$ cat src/rtl/fifo_param.sv
// fifo_param: parametrised synchronous FIFO with ENA/RDY method handshakes.
//
// Stores up to DEPTH entries of WIDTH bits in a register array. Pointers wrap
// explicitly at DEPTH-1, so any DEPTH >= 2 works (power of two not required).
// There is no bypass path: an entry written this cycle is first visible on
// `first` after the edge, and a full FIFO refuses enq even when deq fires.
//
// Parameters:
//   WIDTH        data width of enq_v and first
//   DEPTH        number of entries (>= 2)
//   AFULL_LEVEL  occupancy at or above which afull asserts (1..DEPTH)
//   CNTW         width of count (derived)
//
// Ports:
//   CLK          clock, rising edge
//   nRST         asynchronous active-low reset
//   enq__ENA     enqueue request, honoured only while enq__RDY=1
//   enq_v        data to enqueue
//   enq__RDY     FIFO not full
//   deq__ENA     dequeue request, honoured only while deq__RDY=1
//   deq__RDY     FIFO not empty
//   first        head entry, all zeros while empty
//   first__RDY   FIFO not empty (same as deq__RDY)
//   count        current occupancy 0..DEPTH
//   afull        count >= AFULL_LEVEL
module fifo_param #(
  parameter int unsigned WIDTH       = 32,
  parameter int unsigned DEPTH       = 4,
  parameter int unsigned AFULL_LEVEL = DEPTH - 1,
  localparam int unsigned CNTW       = $clog2(DEPTH + 1)
) (
  input  logic             CLK,
  input  logic             nRST,
  input  logic             enq__ENA,
  input  logic [WIDTH-1:0] enq_v,
  output logic             enq__RDY,
  input  logic             deq__ENA,
  output logic             deq__RDY,
  output logic [WIDTH-1:0] first,
  output logic             first__RDY,
  output logic [CNTW-1:0]  count,
  output logic             afull
);

  localparam int unsigned PTRW = (DEPTH > 1) ? $clog2(DEPTH) : 1;

  localparam logic [PTRW-1:0] LastPtr  = PTRW'(DEPTH - 1);
  localparam logic [CNTW-1:0] FullCnt  = CNTW'(DEPTH);
  localparam logic [CNTW-1:0] AfullCnt = CNTW'(AFULL_LEVEL);

  logic [WIDTH-1:0] r_mem [DEPTH];
  logic [PTRW-1:0]  r_wp;
  logic [PTRW-1:0]  r_rp;
  logic [CNTW-1:0]  r_cnt;

  logic             w_full;
  logic             w_not_empty;
  logic             w_enq_fire;
  logic             w_deq_fire;
  logic [PTRW-1:0]  w_wp_next;
  logic [PTRW-1:0]  w_rp_next;

  // Status derives only from registered occupancy, so no ENA->RDY path exists.
  assign w_full      = (r_cnt == FullCnt);
  assign w_not_empty = (r_cnt != '0);

  assign w_enq_fire  = enq__ENA & ~w_full;
  assign w_deq_fire  = deq__ENA & w_not_empty;

  // Explicit wrap keeps non-power-of-two depths inside 0..DEPTH-1.
  assign w_wp_next   = (r_wp == LastPtr) ? '0 : r_wp + 1'b1;
  assign w_rp_next   = (r_rp == LastPtr) ? '0 : r_rp + 1'b1;

  always_ff @(posedge CLK or negedge nRST) begin
    if (!nRST) begin
      r_wp  <= '0;
      r_rp  <= '0;
      r_cnt <= '0;
    end else begin
      if (w_enq_fire) begin
        r_wp <= w_wp_next;
      end
      if (w_deq_fire) begin
        r_rp <= w_rp_next;
      end
      unique case ({w_enq_fire, w_deq_fire})
        2'b10:   r_cnt <= r_cnt + 1'b1;
        2'b01:   r_cnt <= r_cnt - 1'b1;
        default: r_cnt <= r_cnt;
      endcase
    end
  end

  // Storage is not reset; stale contents are hidden because first is masked when empty.
  always_ff @(posedge CLK) begin
    if (w_enq_fire) begin
      r_mem[r_wp] <= enq_v;
    end
  end

  assign enq__RDY   = ~w_full;
  assign deq__RDY   = w_not_empty;
  assign first__RDY = w_not_empty;
  assign first      = w_not_empty ? r_mem[r_rp] : '0;
  assign count      = r_cnt;
  assign afull      = (r_cnt >= AfullCnt);

endmodule

$ cat config.mk
export PLATFORM = ihp-sg13g2
export DESIGN_NAME = fifo_param
export DESIGN_NICKNAME = d
export VERILOG_FILES = /design/src/rtl/fifo_param.sv
export SDC_FILE = /design/constraint.sdc
export NUM_CORES = 1
export LEC_CHECK = 0
export ABC_CLOCK_PERIOD_IN_PS = 1200
export CORE_MARGIN = 20
export CORE_UTILIZATION = 55
export CTS_CLUSTER_SIZE = 8
export DETAILED_ROUTE_END_ITERATION = 6
export DONT_BUFFER_PORTS = 1
export HOLD_SLACK_MARGIN = 0.12
export PLACE_DENSITY = 0.75
export SYNTH_ARGS = -nofsm -noshare
export SYNTH_HDL_FRONTEND = slang
export SYNTH_SLANG_ARGS = --single-unit
$ cat constraint.sdc
create_clock -name CLK -period 1.2 [get_ports CLK]
set_input_delay 0.12 -clock CLK [delete_from_list [all_inputs] [get_ports CLK]]
set_output_delay 0.12 -clock CLK [all_outputs]
set_load 0.01 [all_outputs]
==> results of run 1 <==
-- report_power, final --
| group | switching, uW | total [uW] | internal, uW |
|---|---|---|---|
| combinational | 2520 | 7400 | 4880 |
| clock | 1600 | 5560 | 3960 |
| sequential | 833 | 10100 | 9230 |
| total | 4950 | 23000 | 18100 |
-- what timing repair did --
item,4_1_cts,5_1_grt
pin swaps,1,0
hold buffers,35,0
setup buffers,8,5
endpoints found under the hold margin,142,0
gates resized for setup,76,14
setup endpoints to repair,34,106
-- cell families after synthesis --
family / after synthesis
xor+xnor: 4
buf+inv: 35
flops: 135
mux: 161
simple gates: 57
compound gates: 8
other cells: 1
-- worst paths after layout --
check	to	slack [ns]	cells after the start
max	first__RDY	-0.04	6
min	r_mem[2][5]$_DFFE_PP_	0.30	2
max in group asynchronous	r_wp[0]$_DFFE_PN0P_	0.77	1
min reg2reg	r_mem[0][8]$_DFFE_PP_	0.31	1
max reg2reg	r_mem[2][0]$_DFFE_PP_	0.08	6
min in group asynchronous	count[2]$_DFFE_PN0P_	0.40	1
-- sequential cells by signal, indices dropped and copies added (netlist names) --
name   flops
r_rp       2
count      3
r_mem    128
r_wp       2
-- metal layers --
layer   vias up  part of all wire (%)  track usage (%)
Metal4        0                   1.6           0.1975
Metal2     1696                    56            20.65
Metal1     1964                     -                -
Metal3       50                    42            11.67
Metal5        -                     0                0
-- cell type report --
cell class                 instances  area, um^2  share of cell area [%]
clock buffer                      49        1504                   9.870
clock inverter                     7       38.10                  0.2500
inverter                           2       23.59                  0.1548
multi-input combinational        230        4360                   28.61
sequential                       135        6621                   43.45
tie                              128       929.0                   6.096
timing repair buffer              95        1764                   11.57
-- placed cells by master, fill, tap and decap left out, types with 2 or more instances in the layout --
master	instances
xnor2_1	3
dfrbpq_2	4
inv_1	8
buf_1	14
nor2b_1	2
mux2_1	126
buf_4	9
nand2b_1	4
and4_2	2
nand3_1	3
dfrbpq_1	131
mux4_1	32
tiehi	128
o21ai_1	3
nor2b_2	32
nor2_1	2
buf_2	6
buf_16	24
buf_8	56
mux2_2	3
nand3b_1	2
dlygate4sd3_1	35
a21oi_1	3
nand2_1	5
-- through the flow --
stage | worst slack, ns | instances
2_1_floorplan | 0.1486 | 528
3_3_place_gp | 0.09092 | 541
3_5_place_dp | 0.04353 | 541
4_1_cts | -0.04870 | 640
5_1_grt | -0.09834 | 646
6_report | -0.03892 | 646
==> results_dict.tcl, run 1 <==
set metrics [dict create \
    grt.total_usage_pct 7.864 \
    failed_checks "fanout limit, setup timing" \
    wl_metal2_um 11020 \
    ys_types 32 \
    die_y_um 185.4 \
    critPathLaunchType "register" \
    slew_violations 0 \
    synth_cells 401 \
    ys_ff_latch 135 \
    grt_overflow 0 \
    grt_first_pass_wirelength_um 30070 \
    fp.dieW_um 185.4 \
    crit_chain "buf_8, nor3_2, buf_8, buf_16, inv_8, buf_16" \
    grt_max_degree 17 \
    power-per-cell-area_nw_per_um2 1511 \
    required_ns 1.08 \
    wl_metal4_um 313 \
    crit_start "count[0]$_DFFE_PN0P_" \
    viasPerCell 5.743 \
    reg2reg_from "count[0]$_DFFE_PN0P_" \
    yosysTopAreaCell "dfrbpq_1" \
    clk_pin_slew_worst_paths_ns 0.02 \
    synth_compound_area_share_pct 0.7019 \
    max_slew_margin_pct 91.45 \
    fin_crit_sh_pct 103.2 \
    clk_latency_ns 0.37 \
    wire_per_inst_um 30.26 \
    cts_root_buffer "buf_8" \
    setup_viol 14 \
    crit_buf_inv 5 \
    path_class "reg -> out" \
    cts_tree "built" \
    status "finished with violations" \
    clk_path_buf_depth 3 \
    coreArea_um2 20270 \
    vias 3710 \
    yosys-top-cells-area "dfrbpq_1 57%, mux2_1 20%, mux4_1 10%" \
    min_period_ns 1.239 \
    fin_area_um2 15240 \
    taps 0 \
    dpl.hpwl_um 13640 \
    cpLargestDelayFamily "buffers and inverters" \
    cts_buffers 49 \
    leakage_uw 0.4742 \
    max_cap_violations 0 \
    die_area_um2 34380 \
    hold_path_class "in -> reg" \
    hold_ws_ns 0.3044 \
    fin_ws_ns -0.03892 \
    tns_ns -0.2688 \
    io_pins 75 \
    fillers 731 \
    rsz0062_at_grt "true" \
    final_nets 677 \
    synthMostInstantiatedCell "dfrbpq_1" \
    syn_to_final_growth_pct 31.01 \
    post_dp_cell_area_um2 12410 \
    drc_errors 0 \
    synthSimpleGateAreaFrac_pct 4.633 \
    syn_area_per_cell_um2 29.01 \
    clock-skew-final_ns 0.005845 \
    grt_pass1_vias 4144 \
    worst_slew_pin_slew_ns 0.2143 \
    final_layout_size_suffix_gt1_share_pct 21.98 \
    cp_data_arrival_time_ns 1.12 \
    synth_mux_area_share_pct 30.65 \
    htreeDepth 5 \
    wl_metal3_um 8218 \
    drt_wl_total_um 19550 \
    finalPower_uw 23020 \
    drtIter0Drc 182 \
    ys_top_cells_by_count "135 x dfrbpq_1, 126 x mux2_1, 33 x nor2b_1, 32 x mux4_1, 14 x buf_8" \
    hp-start "enq_v[5]" \
    synth_top_area_share_pct 56.86 \
    synthFlopType "dfrbpq_1" \
    diodes 0 \
    ir_drop_v 0.01323 \
    antenna_found_initial 0 \
    ant_nets 0 \
    synth_comb_area_leader "multiplexers" \
    hold_viol 0 \
    synthXorXnorAreaFrac_pct 0.4991 \
    worst_setup_path_end_kind "output port" \
    slowest_delay_ns 0.18 \
    drv_fanout 1 \
    synth_area_um2 11630 \
    synth_warnings 1 \
    ys_seq_area_share_pct 56.86 \
    io_buffers 0 \
    gp_congestion 0.5090 \
    clock_sinks 135 \
    final_util_pct 75.17 \
    first_pass_iters 4 \
    critPathMaxFanout 6 \
    start_util_pct 57.37 \
    crit_slowest_cell "dfrbpq_2" \
    clock.fmax_mhz 807.2 \
    placementRows 37 \
]
(Power assumes the default switching activity.)
==> run 2, diff against run 1 <==
--- a/config.mk
+++ b/config.mk
@@ -5,6 +5,7 @@
 export SDC_FILE = /design/constraint.sdc
 export NUM_CORES = 1
 export LEC_CHECK = 0
+export ABC_AREA = 1
 export ABC_CLOCK_PERIOD_IN_PS = 1200
 export CORE_MARGIN = 20
 export CORE_UTILIZATION = 55
@@ -13,6 +14,7 @@
 export DONT_BUFFER_PORTS = 1
 export HOLD_SLACK_MARGIN = 0.12
 export PLACE_DENSITY = 0.75
+export RECOVER_POWER = 50
 export SYNTH_ARGS = -nofsm -noshare
 export SYNTH_HDL_FRONTEND = slang
 export SYNTH_SLANG_ARGS = --single-unit
==> results_dict.tcl, run 2 <==
set metrics [dict create \
    clk_path_buf_depth 3 \
    io_buffers 0 \
    reg2reg_slack_ns -0.03 \
    clk_latency_ns 0.37 \
    synth_top_area_share_pct 54.61 \
    ys_seq_area_share_pct 54.61 \
    whs_endpoint "r_mem[0][11]$_DFFE_PP_" \
    cts_root_buffer "buf_8" \
    grt_max_degree 17 \
    ir_drop_v 0.01565 \
    grt_overflow 0 \
    largest_register "r_mem" \
    slowest_delay_ns 0.21 \
    htreeDepth 5 \
    layout_common_cells "162 x o21ai_1, 139 x nand2_1, 134 x dfrbpq_1" \
    die_area_um2 35490 \
    cp_data_arrival_time_ns 1.46 \
    hold_ws_ns 0.2862 \
    fin_ws_ns -0.03229 \
    rr_worst_depth 7 \
    required_ns 1.43 \
    yosys-top-cells-area "dfrbpq_1 55%, o21ai_1 12%, nand2_1 8.3%" \
    first_pass_iters 4 \
    vias 5663 \
    reg2reg_from "count[1]$_DFFE_PN0P_" \
    path_class "reg -> reg" \
    worst_setup_path_end_kind "register" \
    hp-start "r_mem[0][11]$_DFFE_PP_" \
    hold_viol 0 \
    hold_path_class "reg -> reg" \
    clock-skew-final_ns 0.006605 \
    synth_warnings 1 \
    fin_crit_sh_pct 102.7 \
    final_layout_size_suffix_gt1_share_pct 16.49 \
    coreArea_um2 21240 \
    critPathLaunchType "register" \
    dpl.hpwl_um 16420 \
    crit_chain "nor2_1, a21oi_2, nand3_1, buf_2, buf_1, nand2_1, o21ai_1" \
    critPathMaxFanout 8 \
    yosysTopAreaCell "dfrbpq_1" \
    synth_area_um2 12110 \
    grt_first_pass_wirelength_um 37020 \
    io_pins 75 \
    rsz0062_at_grt "true" \
    fp.dieW_um 188.4 \
    status "finished with violations" \
    ys_ff_latch 135 \
    diodes 0 \
    cts_tree "built" \
    ant_nets 0 \
    clk_pin_slew_worst_paths_ns 0.03 \
    failed_checks "fanout limit, setup timing" \
    synthMostInstantiatedCell "o21ai_1" \
    clock_sinks 135 \
    drt_wl_total_um 23880 \
    cts_buffers 49 \
    viasPerCell 5.557 \
    synthFlopType "dfrbpq_1" \
    largest_register_ffs 128 \
    hold_depth 2 \
    final_nets 1050 \
    grt_pass1_vias 5675 \
    wire_per_inst_um 23.44 \
    taps 0 \
    setup_viol 23 \
    reg2reg_to "r_mem[0][26]$_DFFE_PP_" \
    antenna_found_initial 0 \
    leakage_uw 0.4744 \
    max_cap_violations 0 \
    drtIter0Drc 318 \
    syn_to_final_growth_pct 32.05 \
    start_util_pct 57.02 \
    clock.fmax_mhz 811.5 \
    placementRows 38 \
    tns_ns -0.3252 \
    cpLargestDelayFamily "simple AND/OR/NAND/NOR gates" \
    crit_buf_inv 2 \
    min_period_ns 1.232 \
    drc_errors 0 \
    worst_slew_pin_slew_ns 0.2117 \
    ys_top_cells_by_count "162 x o21ai_1, 139 x nand2_1, 135 x dfrbpq_1, 71 x inv_1, 68 x a21oi_1" \
    syn_area_per_cell_um2 16.25 \
    drv_fanout 1 \
    gp_congestion 0.5297 \
    crit_slowest_cell "buf_1" \
    final_common_cell "o21ai_1" \
    max_slew_margin_pct 91.56 \
    power-per-cell-area_nw_per_um2 1396 \
    slew_violations 0 \
    grt.total_usage_pct 8.936 \
    die_y_um 188.4 \
    ys_types 22 \
    synth_cells 745 \
]
## run 2: final cells by class
class                           instances  area [um^2]
Sequential cell                       135         6615
Fill cell                             853         5245
Multi-Input combinational cell        483         4418
Timing Repair Buffer                  145         2076
Clock buffer                           49         1504
Tie cell                              128        929.0
Inverter                               72        410.1
Clock inverter                          7        38.10
## run 2: cell families after synthesis
kind of cell / count (synthesis) / synth area share [%]
AOI/OAI and AO/OA: 231 / 17.35
and+or+nand+nor: 248 / 16.57
buffers and inverters: 126 / 10.92
DFF: 135 / 54.61
xor gates and xnor gates: 4 / 0.4795
other: 1 / 0.05993
## run 2: what timing repair did
item,4_1_cts,5_1_grt
pin swaps,33,20
endpoints found under the hold margin,142,0
setup buffers,10,5
gates resized for setup,106,26
hold buffers,35,0
endpoints found under the setup margin,32,101
## run 2: worst max-delay path by stage
stage / cells past startpoint / to / startpoint
floorplan: 7 / r_mem[1][10]$_DFFE_PP_ / count[0]$_DFFE_PN0P_
global placement: 4 / first[30] / count[2]$_DFFE_PN0P_
detailed placement: 6 / r_mem[3][6]$_DFFE_PP_ / count[1]$_DFFE_PN0P_
CTS: 6 / first[15] / r_rp[0]$_DFFE_PN0P_
global route: 7 / r_mem[0][26]$_DFFE_PP_ / count[1]$_DFFE_PN0P_
finish: 7 / r_mem[0][26]$_DFFE_PP_ / count[1]$_DFFE_PN0P_
## run 2: metrics by stage
| step | util, % | setup WS (ns) | std cells | power, uW | cell area (um^2) |
|---|---|---|---|---|---|
| floorplan | - | 0.2318 | 872 | 13780 | 13030 |
| global placement | 60.87 | 0.1065 | 913 | 14760 | 12930 |
| detailed placement | 60.87 | 0.02593 | 913 | 15040 | 12930 |
| CTS | 74.19 | -0.03476 | 1014 | 21970 | 15750 |
| global route | 75.30 | -0.1282 | 1019 | 23430 | 15990 |
| finish | 75.30 | -0.03229 | 1019 | 22330 | 15990 |
## run 2: worst min-delay path: cells and delay by family, from the launching register on
family	cells	cell delay, ns
flops	1	0.17
simple gates	1	0.04
compound gates	1	0.04
## run 2: report_power, final
part	total (uW)	switching (uW)	internal [uW]
combinational	6980	3800	3180
sequential	9710	740	8970
clock	5640	1680	3960
total	22300	6210	16100
## run 2: routing by layer
layer | wire length (um) | GRT usage, % | vias to the layer above | share of wire [%]
Metal3 | 9893 | 13.55 | 130 | 41
Metal5 | 0 | 0 | - | 0
Metal2 | 13160 | 23.23 | 2582 | 55
Metal4 | 825 | 0.06266 | 0 | 3.5
Metal1 | - | - | 2951 | -
==> run 3, diff against run 2 <==
--- a/config.mk
+++ b/config.mk
@@ -5,7 +5,6 @@
 export SDC_FILE = /design/constraint.sdc
 export NUM_CORES = 1
 export LEC_CHECK = 0
-export ABC_AREA = 1
 export ABC_CLOCK_PERIOD_IN_PS = 1200
 export CORE_MARGIN = 20
 export CORE_UTILIZATION = 55
==> results_dict.tcl, run 3 (same netlist as run 1, synthesis figures left out) <==
set metrics [dict create \
    finalPower_uw 23010 \
    hold_viol 0 \
    drv_fanout 1 \
    final_util_pct 75.08 \
    crit_buf_inv 5 \
    fp.dieW_um 185.4 \
    wl_metal2_um 11010 \
    tns_ns -0.5458 \
    rr_worst_depth 7 \
    clock_sinks 135 \
    final_layout_size_suffix_gt1_share_pct 21.36 \
    post_dp_cell_area_um2 12410 \
    syn_to_final_growth_pct 30.85 \
    cp_data_arrival_time_ns 1.12 \
    hold_path_class "in -> reg" \
    clock.fmax_mhz 805.5 \
    grt_max_degree 17 \
    max_slew_margin_pct 91.50 \
    htreeDepth 5 \
    crit_chain "buf_8, nor3_2, buf_8, buf_16, inv_8, buf_16" \
    required_ns 1.08 \
    failed_checks "fanout limit, setup timing" \
    largest_register_ffs 128 \
    max_cap_violations 0 \
    gp_congestion 0.5090 \
    grt_pass1_vias 4144 \
    slowest_delay_ns 0.18 \
    clk_pin_slew_worst_paths_ns 0.02 \
    clock-skew-final_ns 0.005798 \
    power-per-cell-area_nw_per_um2 1512 \
    fin_ws_ns -0.04152 \
    dpl.hpwl_um 13640 \
    path_class "reg -> out" \
    largest_register "r_mem" \
    coreArea_um2 20270 \
    cts_buffers 49 \
    maxUsedRoutingLayer "Metal4" \
    grt_overflow 0 \
    io_buffers 0 \
    viasPerCell 5.749 \
    setup_viol 33 \
    layout_common_cells "131 x dfrbpq_1, 128 x tiehi, 126 x mux2_1" \
    leakage_uw 0.4749 \
    die_area_um2 34380 \
    final_common_cell "dfrbpq_1" \
    worst_slew_pin_slew_ns 0.2132 \
    critPathMaxFanout 6 \
    fin_area_um2 15220 \
    wire_per_inst_um 30.32 \
    io_pins 75 \
    cts_tree "built" \
    wl_metal3_um 8245 \
    grt_first_pass_wirelength_um 30070 \
    fin_crit_sh_pct 103.5 \
    cpLargestDelayFamily "buffers and inverters" \
    worst_setup_path_end_kind "output port" \
    placementRows 37 \
    cts_root_buffer "buf_8" \
    drtIter0Drc 170 \
    taps 0 \
    ir_drop_v 0.01323 \
    fillers 733 \
    status "finished with violations" \
    vias 3714 \
    clk_path_buf_depth 3 \
    critPathLaunchType "register" \
    first_pass_iters 4 \
    diodes 0 \
    drc_errors 0 \
    path_depth 6 \
    rsz0062_at_grt "true" \
    min_period_ns 1.242 \
    start_util_pct 57.37 \
    drt_wl_total_um 19580 \
    antenna_found_initial 0 \
    final_nets 677 \
    crit_slowest_cell "dfrbpq_2" \
    hold_depth 2 \
    die_y_um 185.4 \
    wl_metal4_um 330 \
    clk_latency_ns 0.37 \
    grt.total_usage_pct 7.864 \
    slew_violations 0 \
    ant_nets 0 \
]
==> run 3: changes by cell type in the layout (fill, tap and decap cells not counted), moves of 32 or more <==
cell	before	now
nand3_1	37	3
nor2b_2	0	32
a21oi_2	48	0
inv_1	77	8
nand2b_1	64	4
mux4_1	0	32
mux2_1	0	126
nand2_1	139	6
o21ai_1	162	3
==> run 3: worst register-to-register path, stage delays in order (launching register included) <==
cell and delay [ns]:
dfrbpq_2 0.18, buf_1 0.08, nor2_2 0.08, nand2_1 0.14, nand3_1 0.10, buf_2 0.18, buf_8 0.14, mux2_1 0.17
==> run 3: report_power, final <==
part / switching (uW) / total (uW) / internal (uW)
combinational: 2510 / 7390 / 4870
sequential: 833 / 10100 / 9230
clock: 1600 / 5560 / 3960
total: 4950 / 23000 / 18100
==> run 3: per-layer routing <==
metal / GRT usage [%] / up-vias
Metal4: 0.1975 / 0
Metal2: 20.65 / 1704
Metal5: 0 / -
Metal1: - / 1963
Metal3: 11.67 / 47
==> run 3: final cells by class <==
class | instances | area, um^2 | area share (%)
clock buffer | 49 | 1504 | 9.882
timing repair buffer | 95 | 1756 | 11.54
sequential | 135 | 6621 | 43.50
tie | 128 | 929.0 | 6.103
inverter | 2 | 23.59 | 0.1550
clock inverter | 7 | 38.10 | 0.2503
multi-input combinational | 230 | 4349 | 28.57
==> run 3: metrics by stage <==
step                worst slack [ns]  cells  hold WS [ns]
floorplan                     0.1486    528        0.2170
global placement             0.09092    541        0.2208
detailed placement           0.04353    541        0.2211
CTS                         -0.04870    640        0.2838
global route                -0.09834    646        0.2860
finish                      -0.04152    646        0.3044
==> run 3: final timing paths <==
path	from	to	slack [ns]
setup / recovery	count[0]$_DFFE_PN0P_	first__RDY	-0.04
hold / removal	enq_v[5]	r_mem[2][5]$_DFFE_PP_	0.30
setup reg to reg	count[0]$_DFFE_PN0P_	r_mem[0][12]$_DFFE_PP_	0.01
hold reg to reg	r_mem[0][8]$_DFFE_PP_	r_mem[0][8]$_DFFE_PP_	0.31
max in group asynchronous	nRST	r_wp[0]$_DFFE_PN0P_	0.77
min in group asynchronous	nRST	count[2]$_DFFE_PN0P_	0.40
==> run 3: timing repair <==
item / CTS / global route
endpoints found under the hold margin: 142 / 0
setup buffers: 8 / 5
pin swaps: 1 / 0
hold buffers: 35 / 0
gates resized for setup: 76 / 14
gates cloned: 0 / 0
endpoints found under the setup margin: 34 / 106
